$ cat config.mk
export PLATFORM = ihp-sg13g2
export DESIGN_NAME = uart_rx
export DESIGN_NICKNAME = d
export VERILOG_FILES = /design/src/rtl/uart_rx.sv
export SDC_FILE = /design/constraint.sdc
export NUM_CORES = 1
export LEC_CHECK = 0
export BUFFER_PORTS_ARGS = -buffer_cell sg13g2_buf_2
export CAP_MARGIN = 15
export CORE_MARGIN = 20
export CORE_UTILIZATION = 60
export CTS_CLUSTER_DIAMETER = 120
export DETAILED_ROUTE_END_ITERATION = 8
export PLACE_DENSITY = 0.95
export SLEW_MARGIN = 20
export SYNTH_ARGS = -nofsm -noshare
export SYNTH_HDL_FRONTEND = slang
export SYNTH_SLANG_ARGS = --single-unit
$ cat constraint.sdc
create_clock -name sys_clk -period 2.79 [get_ports sys_clk]
set_input_delay 0.4185 -clock sys_clk [delete_from_list [all_inputs] [get_ports sys_clk]]
set_output_delay 0.4185 -clock sys_clk [all_outputs]
set_load 0.01 [all_outputs]
$ cat src/rtl/uart_rx.sv
`timescale 1ns/1ps
// -----------------------------------------------------------------------------
// uart_rx
// Receives 8N1 serial frames: one start bit (0), eight data bits sent LSB
// first, one stop bit (1), no parity. The line is synchronised, the start
// edge is detected, and then every bit is decided by a 2-of-3 vote taken
// around the middle of the bit period.
//
// Parameters
//   CLK_FREQ  : system clock frequency in Hz
//   BAUD_RATE : serial bit rate in bit/s
// Ports
//   sys_clk   in   system clock, rising edge
//   sys_rst   in   asynchronous reset, active low
//   rxd       in   asynchronous serial line, idles high
//   rx_flag   out  one-cycle pulse: rx_data holds a newly received byte
//   rx_data   out  last byte received with a valid stop bit
//   rx_err    out  one-cycle pulse: framing error (stop bit sampled low)
// -----------------------------------------------------------------------------
module uart_rx #(
   parameter int CLK_FREQ  = 50_000_000,
   parameter int BAUD_RATE = 115200
) (
   input  logic       sys_clk,
   input  logic       sys_rst,
   input  logic       rxd,
   output logic       rx_flag,
   output logic [7:0] rx_data,
   output logic       rx_err
);

   localparam int BIT_CNT = CLK_FREQ / BAUD_RATE;
   localparam int HALF    = BIT_CNT / 2;
   localparam int CNT_W   = $clog2(BIT_CNT);

   localparam logic [CNT_W-1:0] C_LAST = CNT_W'(BIT_CNT - 1);
   localparam logic [CNT_W-1:0] C_SMPA = CNT_W'(HALF - 1);
   localparam logic [CNT_W-1:0] C_SMPB = CNT_W'(HALF);
   localparam logic [CNT_W-1:0] C_DEC  = CNT_W'(HALF + 1);

   typedef enum logic [2:0] {
      S_IDLE,
      S_START,
      S_DATA,
      S_STOP,
      S_WAIT_HIGH
   } state_t;

   logic [1:0]       r_sync;
   logic             r_prev;
   state_t           r_state;
   logic [CNT_W-1:0] r_cnt;
   logic [2:0]       r_bit_idx;
   logic [7:0]       r_shift;
   logic             r_samp_a;
   logic             r_samp_b;
   logic [7:0]       r_data;
   logic             r_flag;
   logic             r_err;

   state_t           w_state_next;
   logic [CNT_W-1:0] w_cnt_next;
   logic [2:0]       w_bit_idx_next;
   logic [7:0]       w_shift_next;
   logic [7:0]       w_data_next;
   logic             w_flag_next;
   logic             w_err_next;
   logic             w_rxd_s;
   logic             w_fall;
   logic             w_maj;
   logic             w_at_last;
   logic             w_at_dec;
   logic [CNT_W-1:0] w_cnt_inc;

   assign w_rxd_s   = r_sync[1];
   assign w_fall    = r_prev & ~w_rxd_s;
   // Two earlier samples plus the live one: any single-cycle glitch is outvoted.
   assign w_maj     = (r_samp_a & r_samp_b) | (r_samp_a & w_rxd_s) | (r_samp_b & w_rxd_s);
   assign w_at_last = (r_cnt == C_LAST);
   assign w_at_dec  = (r_cnt == C_DEC);
   assign w_cnt_inc = w_at_last ? '0 : r_cnt + 1'b1;

   always_comb begin
      w_state_next   = r_state;
      w_cnt_next     = r_cnt;
      w_bit_idx_next = r_bit_idx;
      w_shift_next   = r_shift;
      w_data_next    = r_data;
      w_flag_next    = 1'b0;
      w_err_next     = 1'b0;
      case (r_state)
         S_IDLE: begin
            w_cnt_next = '0;
            if (w_fall) begin
               w_state_next   = S_START;
               w_bit_idx_next = 3'd0;
            end
         end
         S_START: begin
            w_cnt_next = w_cnt_inc;
            if (w_at_dec && w_maj) begin
               // Start bit did not hold low through mid-bit: treat as a glitch.
               w_state_next = S_IDLE;
               w_cnt_next   = '0;
            end else if (w_at_last) begin
               w_state_next   = S_DATA;
               w_bit_idx_next = 3'd0;
            end
         end
         S_DATA: begin
            w_cnt_next = w_cnt_inc;
            if (w_at_dec) begin
               w_shift_next[r_bit_idx] = w_maj;
            end
            if (w_at_last) begin
               if (r_bit_idx == 3'd7) begin
                  w_state_next   = S_STOP;
                  w_bit_idx_next = 3'd0;
               end else begin
                  w_bit_idx_next = r_bit_idx + 3'd1;
               end
            end
         end
         S_STOP: begin
            w_cnt_next = w_cnt_inc;
            // Decide at mid stop bit and leave at once, so a start bit that
            // follows immediately is still caught from IDLE.
            if (w_at_dec) begin
               w_cnt_next = '0;
               if (w_maj) begin
                  w_data_next  = r_shift;
                  w_flag_next  = 1'b1;
                  w_state_next = S_IDLE;
               end else begin
                  w_err_next   = 1'b1;
                  w_state_next = S_WAIT_HIGH;
               end
            end
         end
         S_WAIT_HIGH: begin
            // A line stuck low after a framing error must not start a frame.
            w_cnt_next = '0;
            if (w_rxd_s) begin
               w_state_next = S_IDLE;
            end
         end
         default: begin
            w_state_next = S_IDLE;
            w_cnt_next   = '0;
         end
      endcase
   end

   always_ff @(posedge sys_clk or negedge sys_rst) begin
      if (!sys_rst) begin
         r_sync    <= 2'b11;
         r_prev    <= 1'b1;
         r_state   <= S_IDLE;
         r_cnt     <= '0;
         r_bit_idx <= 3'd0;
         r_shift   <= 8'h00;
         r_samp_a  <= 1'b1;
         r_samp_b  <= 1'b1;
         r_data    <= 8'h00;
         r_flag    <= 1'b0;
         r_err     <= 1'b0;
      end else begin
         r_sync    <= {r_sync[0], rxd};
         r_prev    <= w_rxd_s;
         r_state   <= w_state_next;
         r_cnt     <= w_cnt_next;
         r_bit_idx <= w_bit_idx_next;
         r_shift   <= w_shift_next;
         r_data    <= w_data_next;
         r_flag    <= w_flag_next;
         r_err     <= w_err_next;
         if (r_cnt == C_SMPA) r_samp_a <= w_rxd_s;
         if (r_cnt == C_SMPB) r_samp_b <= w_rxd_s;
      end
   end

   assign rx_flag = r_flag;
   assign rx_data = r_data;
   assign rx_err  = r_err;

endmodule

==> metrics.txt, run 1 <==
outcome complete, no violations; DIE AREA around 13,000 sq um; All-Layer GR Usage under 10%; total negative setup slack 0 ns; DP Worst Slack around 1.3 ns; length of routed Metal4 wiring 266 um; post-layout minimum cycle time 1.511 ns; startpoint of the worst setup timing path r_sync[1]; primary flip-flop cell chosen by synthesis mapping sg13g2_dfrbpq_1; count of hold-fix buffers inserted at cts 0; cells after synthesis 163; CP endpoint kind flop; gp weighted congestion about 0.47; Setup Viol. Count Final 0; H-tree level count 3; synthesized netlist net count 166; Leak between 0.1 and 0.15 uW; startpoint of the worst register-to-register path r_sync[1]; number of global-route vias before repair 1,281; DR pass1 iterations 4; busiest metal layer after global routing Metal2; GRT Metal2 Usage 13.76%; Max Clock Skew 0.005532 ns; Worst R2R End rx_data[7]; total number of nets in the final design 194; biggest area consumer among synthesized cells sg13g2_dfrbpq_1; num rows 18; ANT cells 0; effective utilization at floorplan 64.88%; leading cell types by total area after synthesis sg13g2_dfrbpq_1 (58%), sg13g2_mux2_1 (11%), sg13g2_nor2_1 (3.4%); Total Wirelength about 4700 um; total clock buffers created by CTS 9; Metal4 usage 0.2293%; root cell of the clock tree sg13g2_buf_4; clock edge transition at the registers on the reported setup and hold paths 0.04 ns; number of setup buffers added after CTS 0; Startpoint Class flop; number of primary I/O pins 13; achievable clock frequency approximately 660 MHz; reg-to-reg slack, setup about 1.3 ns; number of flip-flops and latches in the synthesized netlist 38; clock tree from TritonCTS done; end point of the critical path rx_data[7]; fillcell total 208; global-route Metal3 utilization 8.701%; sum of Metal3 wire segment lengths after detailed routing 2089 um; Post-Syn Area 3221 sq um; worst-path maximum fanout 8; fraction of layout cells with a size suffix above 1 between 10% and 20%; Slew Limit Fails 0; top cell types by occurrence after synthesis sg13g2_dfrbpq_1 (38), sg13g2_mux2_1 (19), sg13g2_nor2_1 (15), sg13g2_nand2_1 (13), sg13g2_nand2b_1 (11); cell with the most instances after synthesis sg13g2_dfrbpq_1; worst path required time 2.89 ns; # Taps 0; setup repair after global routing missed its margin no; Hold Vio Cnt, Final 0; Hold WC Path Type flop to flop; detailed placer's ending HPWL 3619 um; max-fanout violation count 0; number of buffers added on ports 12; total gr overflow 0; horizontal die dimension 113.3 um; initial antenna violation count 0; violation count after the first detailed-route iteration roughly 110; Worst Setup Slack, final ~1.3 ns; pin count of the biggest net entering global routing 9; Crit path arrival time about 1.6 ns; Sink Count 38; maximum resistive drop on vdd about 1.6 mV; worst-case headroom to the max-slew limit 86.36%; Max-Cap Viols 0; transition at the pin with the smallest max-transition slack 0.3421 ns; total of warnings raised by yosys 1; synthesized area per cell about 20 sq um; wire length of the first global-routing pass around 7500 um; Syn-to-layout area delta 8.225%; routed wirelength normalized by instance count roughly 25 um; critical path class flop to flop; total routed wire length on the Metal2 layer 2384 um; fraction of post-synthesis cell area in the top cell type by area 57.80%; area of the core 4964 sq um; drc violations 0; final worst-path cycle share 54.16%; number of gates given a new drive strength after cts 0; clock network latency to the later pin of the worst-skew pair 0.22 ns; Vert. Die Dim 113.3 um; overall via count from detail_route between 1,000 and 1,500; length in cells of the worst reg-to-reg path 5; Power Dens Cells 332.7 nW/um^2; number of buffers on the longest clock path 2; antenna viol nets, final 0; average via count per standard cell 6.592; sequential-to-total area share from yosys stat 57.80%; Synth cell types 28
-- cells in the final DEF (no fill, tap or decap) --
| master | n |
|---|---|
| sg13g2_dfrbpq_1 | 38 |
| sg13g2_mux2_1 | 19 |
| sg13g2_nor2_1 | 15 |
| sg13g2_nand2_1 | 13 |
| sg13g2_buf_2 | 12 |
| sg13g2_nand2b_1 | 11 |
| sg13g2_buf_4 | 9 |
| sg13g2_buf_1 | 9 |
| sg13g2_o21ai_1 | 8 |
| sg13g2_inv_1 | 7 |
| sg13g2_a21oi_1 | 7 |
| sg13g2_nor2b_1 | 6 |
| sg13g2_nand3_1 | 6 |
| sg13g2_xor2_1 | 5 |
| sg13g2_nand4_1 | 5 |
| sg13g2_and2_1 | 3 |
| sg13g2_nor4_2 | 2 |
| sg13g2_a21o_1 | 2 |
| sg13g2_or2_1 | 2 |
| sg13g2_xnor2_1 | 2 |
| sg13g2_nor3_1 | 2 |
| sg13g2_nand2b_2 | 1 |
| sg13g2_nand2_2 | 1 |
| sg13g2_nand3b_1 | 1 |
| sg13g2_nor2b_2 | 1 |
| sg13g2_nor2_2 | 1 |
| sg13g2_a22oi_1 | 1 |
| sg13g2_or3_1 | 1 |
| sg13g2_a221oi_1 | 1 |
-- how the worst min path moves through the flow --
stage | startpoint | to | depth (start not counted)
after floorplan | r_sync[0] | r_sync[1] | 0
after detailed placement | r_sync[0] | r_sync[1] | 0
after CTS | r_sync[0] | r_sync[1] | 0
after global routing | r_sync[0] | r_sync[1] | 0
after global placement | r_sync[0] | r_sync[1] | 0
final | r_sync[0] | r_sync[1] | 0
-- layout make-up --
type	count	area, sq um	area share [%]
flip-flops and latches	38	1862	53.41
clock buffers	9	130.6	3.748
multi-input cells	116	1281	36.75
clock inverters	2	10.89	0.3123
inverters	5	27.22	0.7808
repair buffers	21	174.2	4.997
-- kinds of logic after synthesis --
logic type / count (synthesis) / share of synthesized area, %
flip-flops: 38 / 57.80
multiplexers: 19 / 10.70
XOR/XNOR: 7 / 3.155
buffers and inverters: 9 / 2.423
AND/OR/NAND/NOR: 71 / 20.11
AO/OA/AOI/OAI: 19 / 5.802
-- power breakdown --
| part | internal (uW) | switching, uW | total, uW |
|---|---|---|---|
| sequential | 784 | 25.5 | 809 |
| clock | 120 | 117 | 237 |
| combinational | 51.8 | 61.5 | 113 |
-- routing by layer --
layer	part of all wire (%)	vias to the layer above
Metal3	44	55
Metal5	0	-
Metal1	-	639
Metal2	50	565
Metal4	5.6	0
-- critical path: stages (launching register included) --
cell and delay, ns:
sg13g2_dfrbpq_1 0.24, sg13g2_o21ai_1 0.32, sg13g2_buf_1 0.21, sg13g2_nand4_1 0.24, sg13g2_buf_1 0.22, sg13g2_mux2_1 0.17
-- metrics by stage --
stage | hold slack, ns | utilization (%) | power (uW) | instance area (sq um) | std cells
after floorplan | 0.1836 | - | 910.9 | 3221 | 163
after global placement | 0.1879 | 67.36 | 923.5 | 3344 | 180
after detailed placement | 0.1933 | 67.36 | 929.7 | 3344 | 180
after CTS | 0.2042 | 70.21 | 1164 | 3485 | 191
after global routing | 0.2142 | 70.21 | 1201 | 3485 | 191
final | 0.2016 | 70.21 | 1160 | 3485 | 191
-- flip-flops by register name, indices dropped and copies added, names as in the netlist --
signal / flops
r_cnt: 9
r_shift: 8
rx_data: 8
r_bit_idx: 3
r_state: 3
r_sync: 2
r_prev: 1
r_samp_a: 1
r_samp_b: 1
rx_err: 1
rx_flag: 1
(Power assumes the default switching activity.)
==> run 2: changes to the inputs <==
--- a/config.mk
+++ b/config.mk
@@ -8,10 +8,10 @@
 export BUFFER_PORTS_ARGS = -buffer_cell sg13g2_buf_2
 export CAP_MARGIN = 15
 export CORE_MARGIN = 20
-export CORE_UTILIZATION = 60
+export CORE_UTILIZATION = 58
 export CTS_CLUSTER_DIAMETER = 120
 export DETAILED_ROUTE_END_ITERATION = 8
-export PLACE_DENSITY = 0.95
+export PLACE_DENSITY = 0.92
 export SLEW_MARGIN = 20
 export SYNTH_ARGS = -nofsm -noshare
 export SYNTH_HDL_FRONTEND = slang
==> constraint.sdc (replaced) <==
create_clock -name sys_clk -period 1.55 [get_ports sys_clk]
set_input_delay 0.2325 -clock sys_clk [delete_from_list [all_inputs] [get_ports sys_clk]]
set_output_delay 0.2325 -clock sys_clk [all_outputs]
set_load 0.01 [all_outputs]
==> run 2 against run 1 <==
  * Routed wire length fell by 1.1%
  * Global-route usage fell by 0.20 points
  * Critical path depth rose by 1
  * Maximum frequency rose by 13%
  * Final area rose by 0.42%
  * Via count fell by 1.9%
  * First-iteration DRC count fell by 7.5%
  * Non-clock buffer count rose by 1
  * Die area rose by 2.2%
  * Core utilization fell by 4.3 points
  * Count of clock-buffer cells in the layout did not move
  * Power rose by 80%
  * Critical path type unchanged
==> metrics.txt, run 2 (same netlist as run 1, synthesis figures left out) <==
max FFs per register 9 (unchanged); commonest non-fill, non-tap cell in the layout sg13g2_dfrbpq_1; effective utilization at floorplan 60.66% (-4.2 points); number of setup buffers added after CTS 0 (unchanged); Slew Limit Fails 0 (unchanged); Power Dens Cells 597.6 nW/um^2 (+80%); clock edge transition at the registers on the reported setup and hold paths 0.04 ns (about the same); All-Layer GR Usage 5.304% (-0.20 points); area of the core 5309 sq um (+6.9%); average via count per standard cell 6.432 (-2.4%); Max Clock Skew 0.003091 ns (-0.002441 ns); maximum resistive drop on vdd 3.817 mV (+150%); H-tree level count 3 (unchanged); CP endpoint kind flop; CP peak stage delay 0.26 ns (-0.06 ns); Crit path arrival time 1.44 ns (-0.17 ns); root cell of the clock tree sg13g2_buf_4; Total Wirelength 4689 um (-1.1%); fraction of layout cells with a size suffix above 1 14.58% (+0.45 points); pin count of the biggest net entering global routing 9 (unchanged); horizontal die dimension 114.5 um (+1.1%); clock tree from TritonCTS done; family with the most delay on the worst path simple AND/OR/NAND/NOR gates; Hold Vio Cnt, Final 0 (unchanged); cells traversed along the worst timing path nand2_1, nor4_2, nand2_2, o21ai_1, or2_1, nor2_1; hold path cells 2 (+2); total gr overflow 0 (unchanged); Max-Cap Viols 0 (unchanged); number of buffers added on ports 12 (unchanged); wire length of the first global-routing pass 7473 um (-0.86%); critical path class flop to flop; gp weighted congestion 0.4708 (about the same); detailed placer's ending HPWL 3686 um (+1.9%); routed wirelength normalized by instance count 24.42 um (-1.6%); drc violations 0 (unchanged); length in cells of the worst reg-to-reg path 6 (+1); # Taps 0 (unchanged); CP max stage cell sg13g2_nor4_2; Startpoint Class flop; clock network latency to the later pin of the worst-skew pair 0.21 ns (about the same); achievable clock frequency 748.3 MHz (+13%); overall via count from detail_route 1,235 (-1.9%); worst-path maximum fanout 6 (-2); DR pass1 iterations 4 (unchanged); Vert. Die Dim 114.5 um (+1.1%); num rows 19 (+1); Syn-to-layout area delta 8.676%; worst-case headroom to the max-slew limit 89.02% (+2.7 points); number of stages on the worst setup path 6 (+1); total negative setup slack 0 ns (unchanged); largest reg by FF count r_cnt; max-fanout violation count 0 (unchanged); number of buffers on the longest clock path 2 (unchanged); Setup Viol. Count Final 0 (unchanged); worst hold-check slack 0.1210 ns (-0.08066 ns); number of gates given a new drive strength after cts 0 (unchanged); Hold WC Path Type primary input to flop; ANT cells 0 (unchanged); initial antenna violation count 0 (unchanged); worst path required time 1.65 ns (-1.24 ns); count of hold-fix buffers inserted at cts 0 (unchanged); number of primary I/O pins 13 (unchanged); DIE AREA 13,110 sq um (+2.2%); total number of nets in the final design 195 (+0.52%); number of global-route vias before repair 1,193 (-6.9%); violation count after the first detailed-route iteration 98 (-7.5%); commonest cells after routing, fill and taps aside sg13g2_dfrbpq_1 (38), sg13g2_mux2_1 (19), sg13g2_nor2_1 (15); setup repair after global routing missed its margin no; transition at the pin with the smallest max-transition slack 0.2754 ns (-0.06674 ns); post-layout minimum cycle time 1.336 ns (-0.1748 ns); Sink Count 38 (unchanged); WP buf/inv 0 (-2); final worst-path cycle share 86.21% (+32 points); Leak 0.1313 uW (+14%); total clock buffers created by CTS 9 (unchanged); antenna viol nets, final 0 (unchanged); outcome complete, no violations
## run 2: cell types whose count changed in the layout (fill, tap and decap cells not counted)
cell	before	now
sg13g2_buf_4	9	10
## run 2: final cells by class
type	count	area, sq um
clock inverters	2	10.89
multi-input cells	116	1281
repair buffers	22	188.7
fillers	248	1809
flip-flops and latches	38	1862
clock buffers	9	130.6
inverters	5	27.22
## run 2: power by group
part	switching [uW]	internal, uW
Clock	205	216
Combinational	111	93.6
Sequential	55.1	1410
Total	371	1720
## run 2: worst paths after layout
| kind | start | end | slack [ns] |
|---|---|---|---|
| max | r_cnt[3] | r_cnt[7] | 0.21 |
| min | rxd | r_sync[0] | 0.12 |
| max reg2reg | r_cnt[3] | r_cnt[7] | 0.21 |
| min reg2reg | r_sync[0] | r_sync[1] | 0.20 |
| max in group asynchronous | sys_rst | rx_data[0] | 1.04 |
| min in group asynchronous | sys_rst | r_sync[1] | 0.38 |
## run 2: per-layer routing
metal / up-vias / GRT usage [%] / part of all wire (%) / routed length (um)
Metal1: 650 / - / - / -
Metal2: 522 / 14.83 / 55 / 2590
Metal3: 63 / 7.301 / 38 / 1786
Metal4: 0 / 0.07527 / 6.7 / 313
Metal5: - / 0 / 0 / 0
## run 2: per-stage QoR
stage	util, %	instances	instance area, sq um	total power, uW	setup WS [ns]
after floorplan	-	163	3221	1640	0.4736
after global placement	63.26	181	3358	1659	0.3142
after detailed placement	63.26	181	3358	1681	0.2471
after CTS	65.93	192	3500	2098	0.2280
after global routing	65.93	192	3500	2159	0.1158
final	65.93	192	3500	2092	0.2137
==> run 3: changes to the inputs <==
--- a/config.mk
+++ b/config.mk
@@ -5,13 +5,15 @@
 export SDC_FILE = /design/constraint.sdc
 export NUM_CORES = 1
 export LEC_CHECK = 0
+export ABC_AREA = 1
 export BUFFER_PORTS_ARGS = -buffer_cell sg13g2_buf_2
 export CAP_MARGIN = 15
 export CORE_MARGIN = 20
-export CORE_UTILIZATION = 58
+export CORE_UTILIZATION = 59
+export CTS_BUF_LIST = sg13g2_buf_8 sg13g2_buf_16
 export CTS_CLUSTER_DIAMETER = 120
 export DETAILED_ROUTE_END_ITERATION = 8
-export PLACE_DENSITY = 0.92
+export PLACE_DENSITY = 0.93
 export SLEW_MARGIN = 20
 export SYNTH_ARGS = -nofsm -noshare
 export SYNTH_HDL_FRONTEND = slang
==> run 3 against run 2 <==
  * Core utilization grew 3.4 points
  * Register-to-register slack gained 0.07 ns
  * Non-clock buffer count is the same
  * First-iteration DRC count shrank 20%
  * Routed wire length grew 4.6%
  * Sequential power shrank 3%
  * Flip-flop and latch count is the same
  * Largest power group unchanged
  * Highest routed layer unchanged
==> metrics.txt, run 3 <==
WP buf/inv 1 (+1); mux share of post-synthesis cell area 0% (-11 points); Vert. Die Dim 115.4 um (+0.78%); # Taps 0 (unchanged); setup repair after global routing missed its margin no; sequential cell fraction of total power 61.0% (-9.1 points); transition at the pin with the smallest max-transition slack 0.2928 ns (+0.01743 ns); total negative setup slack 0 ns (unchanged); total of warnings raised by yosys 1 (unchanged); number of buffers added on ports 12 (unchanged); CP peak stage delay 0.22 ns (-0.04 ns); post-layout minimum cycle time 1.268 ns (-0.06830 ns); area of the core 5378 sq um (+1.3%); total gr overflow 0 (unchanged); Hold Vio Cnt, Final 0 (unchanged); clock tree from TritonCTS done; pin count of the biggest net entering global routing 9 (unchanged); synthesized area per cell 16.13 sq um (-18%); average via count per standard cell 5.962 (-7.3%); total number of nets in the final design 242 (+24%); final worst-path cycle share 81.81% (-4.4 points); sequential-to-total area share from yosys stat 55.49% (-2.3 points); Syn-to-layout area delta 11.14%; Slew Limit Fails 0 (unchanged); wire length of the first global-routing pass 8272 um (+11%); CP max stage cell sg13g2_dfrbpq_1; clock network latency to the later pin of the worst-skew pair 0.17 ns (-0.04 ns); max FFs per register 9 (unchanged); total clock buffers created by CTS 9 (unchanged); maximum resistive drop on vdd 5.424 mV (+42%); Internal Power 1903 uW (+11%); ANT cells 0 (unchanged); count of hold-fix buffers inserted at cts 0 (unchanged); H-tree level count 3 (unchanged); drc violations 0 (unchanged); reg-to-reg slack, setup 0.28 ns (+0.07 ns); critical path class flop to flop; biggest area consumer among synthesized cells sg13g2_dfrbpq_1; fraction of post-synthesis cell area in the top cell type by area 55.49% (-2.3 points); Crit path arrival time 1.30 ns (-0.14 ns); cell with the most instances after synthesis sg13g2_dfrbpq_1; DR pass1 iterations 4 (unchanged); number of buffers on the longest clock path 2 (unchanged); initial antenna violation count 0 (unchanged); top cell types by occurrence after synthesis sg13g2_dfrbpq_1 (38), sg13g2_inv_1 (25), sg13g2_nand2_1 (24), sg13g2_nor2_1 (24), sg13g2_o21ai_1 (14); Cell Count Post-Placement 228 (+26%); portion of total power attributed to combinational logic 9.9% (about the same); All-Layer GR Usage 5.500% (+0.20 points); number of gates given a new drive strength after cts 0 (unchanged); achievable clock frequency 788.7 MHz (+5.4%); max-fanout violation count 0 (unchanged); primary flip-flop cell chosen by synthesis mapping sg13g2_dfrbpq_1; commonest cells after routing, fill and taps aside sg13g2_dfrbpq_1 (38), sg13g2_inv_1 (27), sg13g2_nor2_1 (24), sg13g2_nand2_1 (24), sg13g2_o21ai_1 (14); effective utilization at floorplan 62.38% (+1.7 points); CP endpoint kind flop; commonest non-fill, non-tap cell in the layout sg13g2_dfrbpq_1; PnR Total Power 2323 uW (+11%); fraction of layout cells with a size suffix above 1 21.76% (+7.2 points); Post-Syn Area 3355 sq um (+4.2%); worst-path maximum fanout 8 (+2); Sw Pwr 420.2 uW (+13%); Sink Count 38 (unchanged); worst-case headroom to the max-slew limit 88.32% (-0.70 points); Hold WC Path Type primary input to flop; horizontal die dimension 115.4 um (+0.78%); proportion of power drawn by the clock network 29.1% (+9.0 points); Synth cell types 26 (-7.1%); simple-gate share of the synthesized area 28.77% (+8.7 points); detailed placer's ending HPWL 3646 um (-1.1%); leading cell types by total area after synthesis sg13g2_dfrbpq_1 (55%), sg13g2_nand2_1 (5.2%), sg13g2_nor2_1 (5.2%); number of primary I/O pins 13 (unchanged); num rows 19 (unchanged); number of setup buffers added after CTS 0 (unchanged); root cell of the clock tree sg13g2_buf_8; overall via count from detail_route 1,425 (+15%); violation count after the first detailed-route iteration 78 (-20%); post-route non-filler standard cell count 239 (+24%); Startpoint Class flop; compound-cell area share of the yosys netlist 8.653% (+2.9 points); Setup Viol. Count Final 0 (unchanged); cells traversed along the worst timing path nand3_1, nor2_2, nand3_1, nor2_2, buf_1, nor2_1, a21oi_1; cells after synthesis 208 (+28%); outcome complete, no violations; worst path required time 1.58 ns (-0.07 ns); clock edge transition at the registers on the reported setup and hold paths 0.03 ns (about the same); Power Dens Cells 623.1 nW/um^2 (+4.3%); Total Wirelength 4905 um (+4.6%); Max-Cap Viols 0 (unchanged); Max Clock Skew 0.001528 ns (-0.001564 ns); DIE AREA 13,320 sq um (+1.6%); number of flip-flops and latches in the synthesized netlist 38 (unchanged); number of global-route vias before repair 1,436 (+20%); Sw Share 18.09% (+0.37 points); family with the most delay on the worst path simple AND/OR/NAND/NOR gates; largest reg by FF count r_cnt; antenna viol nets, final 0 (unchanged); Leak 0.1250 uW (-4.8%); synthesized netlist net count 211 (+27%); routed wirelength normalized by instance count 20.52 um (-16%); synthesized-area fraction occupied by xor and xnor cells 1.298% (-1.9 points); main combinational cell family by area after synthesis simple AND/OR/NAND/NOR gates; gp weighted congestion 0.4830 (+2.6%)
run 3: cell types whose count changed after synthesis, moves of 4 or more:
cell	before	now
sg13g2_nand2_1	13	24
sg13g2_nor2_2	1	7
sg13g2_inv_1	5	25
sg13g2_a21oi_1	7	12
sg13g2_nor3_1	2	12
sg13g2_nor3_2	0	4
sg13g2_xor2_1	5	1
sg13g2_nand2_2	1	11
sg13g2_nor2_1	15	24
sg13g2_o21ai_1	8	14
sg13g2_nand2b_1	11	4
sg13g2_mux2_1	19	0
run 3: path summary, 6_finish.rpt:
| kind | from | to | depth (start not counted) |
|---|---|---|---|
| min in group asynchronous | sys_rst | r_shift[2] | 1 |
| worst max-delay path | r_cnt[3] | rx_data[5] | 7 |
| worst min register to register | r_sync[0] | r_sync[1] | 0 |
| max in group asynchronous | sys_rst | r_cnt[2] | 3 |
| worst min-delay path | rxd | r_sync[0] | 2 |
| worst max register to register | r_cnt[3] | rx_data[5] | 7 |
run 3: worst register-to-register path: cells and delay by family, from the launching register on:
family / cells / stage delay (ns)
buf+inv: 1 / 0.19
simple gates: 5 / 0.65
compound gates: 1 / 0.08
flops: 1 / 0.22
run 3: cell families after synthesis:
| group | after synthesis |
|---|---|
| AND/OR/NAND/NOR | 107 |
| flip-flops | 38 |
| AO/OA/AOI/OAI | 30 |
| buffers and inverters | 30 |
| XOR/XNOR | 3 |
run 3: area by class of cell:
class	count	area, sq um
clock inverters	2	10.89
clock buffers	9	212.3
repair buffers	22	183.3
fillers	244	1649
inverters	28	161.5
multi-input cells	140	1299
flip-flops and latches	38	1862
run 3: per-layer routing:
layer	up-vias	share of wire [%]	GRT usage (%)	wire length, um
Metal4	0	1.8	0	88
Metal5	-	0	0	0
Metal2	643	53	13.98	2604
Metal3	20	45	8.688	2212
Metal1	762	-	-	-
run 3: power groups by stage:
| stage | sequential [uW] | clock [uW] | combinational [uW] |
|---|---|---|---|
| 2_1_floorplan | 1420 | 0 | 174 |
| 3_3_place_gp | 1430 | 0 | 221 |
| 3_5_place_dp | 1430 | 0 | 225 |
| 4_1_cts | 1420 | 686 | 228 |
| 5_1_grt | 1420 | 717 | 260 |
| 6_report | 1420 | 675 | 230 |
run 3: per-stage QoR:
step / setup slack (ns) / area (sq um) / utilization, % / hold slack [ns]
floorplan: 0.5727 / 3355 / - / 0.1836
global placement: 0.4399 / 3505 / 65.18 / 0.2003
detailed placement: 0.3502 / 3505 / 65.18 / 0.2014
CTS: 0.2857 / 3729 / 69.33 / 0.1637
global route: 0.1578 / 3729 / 69.33 / 0.1569
finish: 0.2820 / 3729 / 69.33 / 0.1703
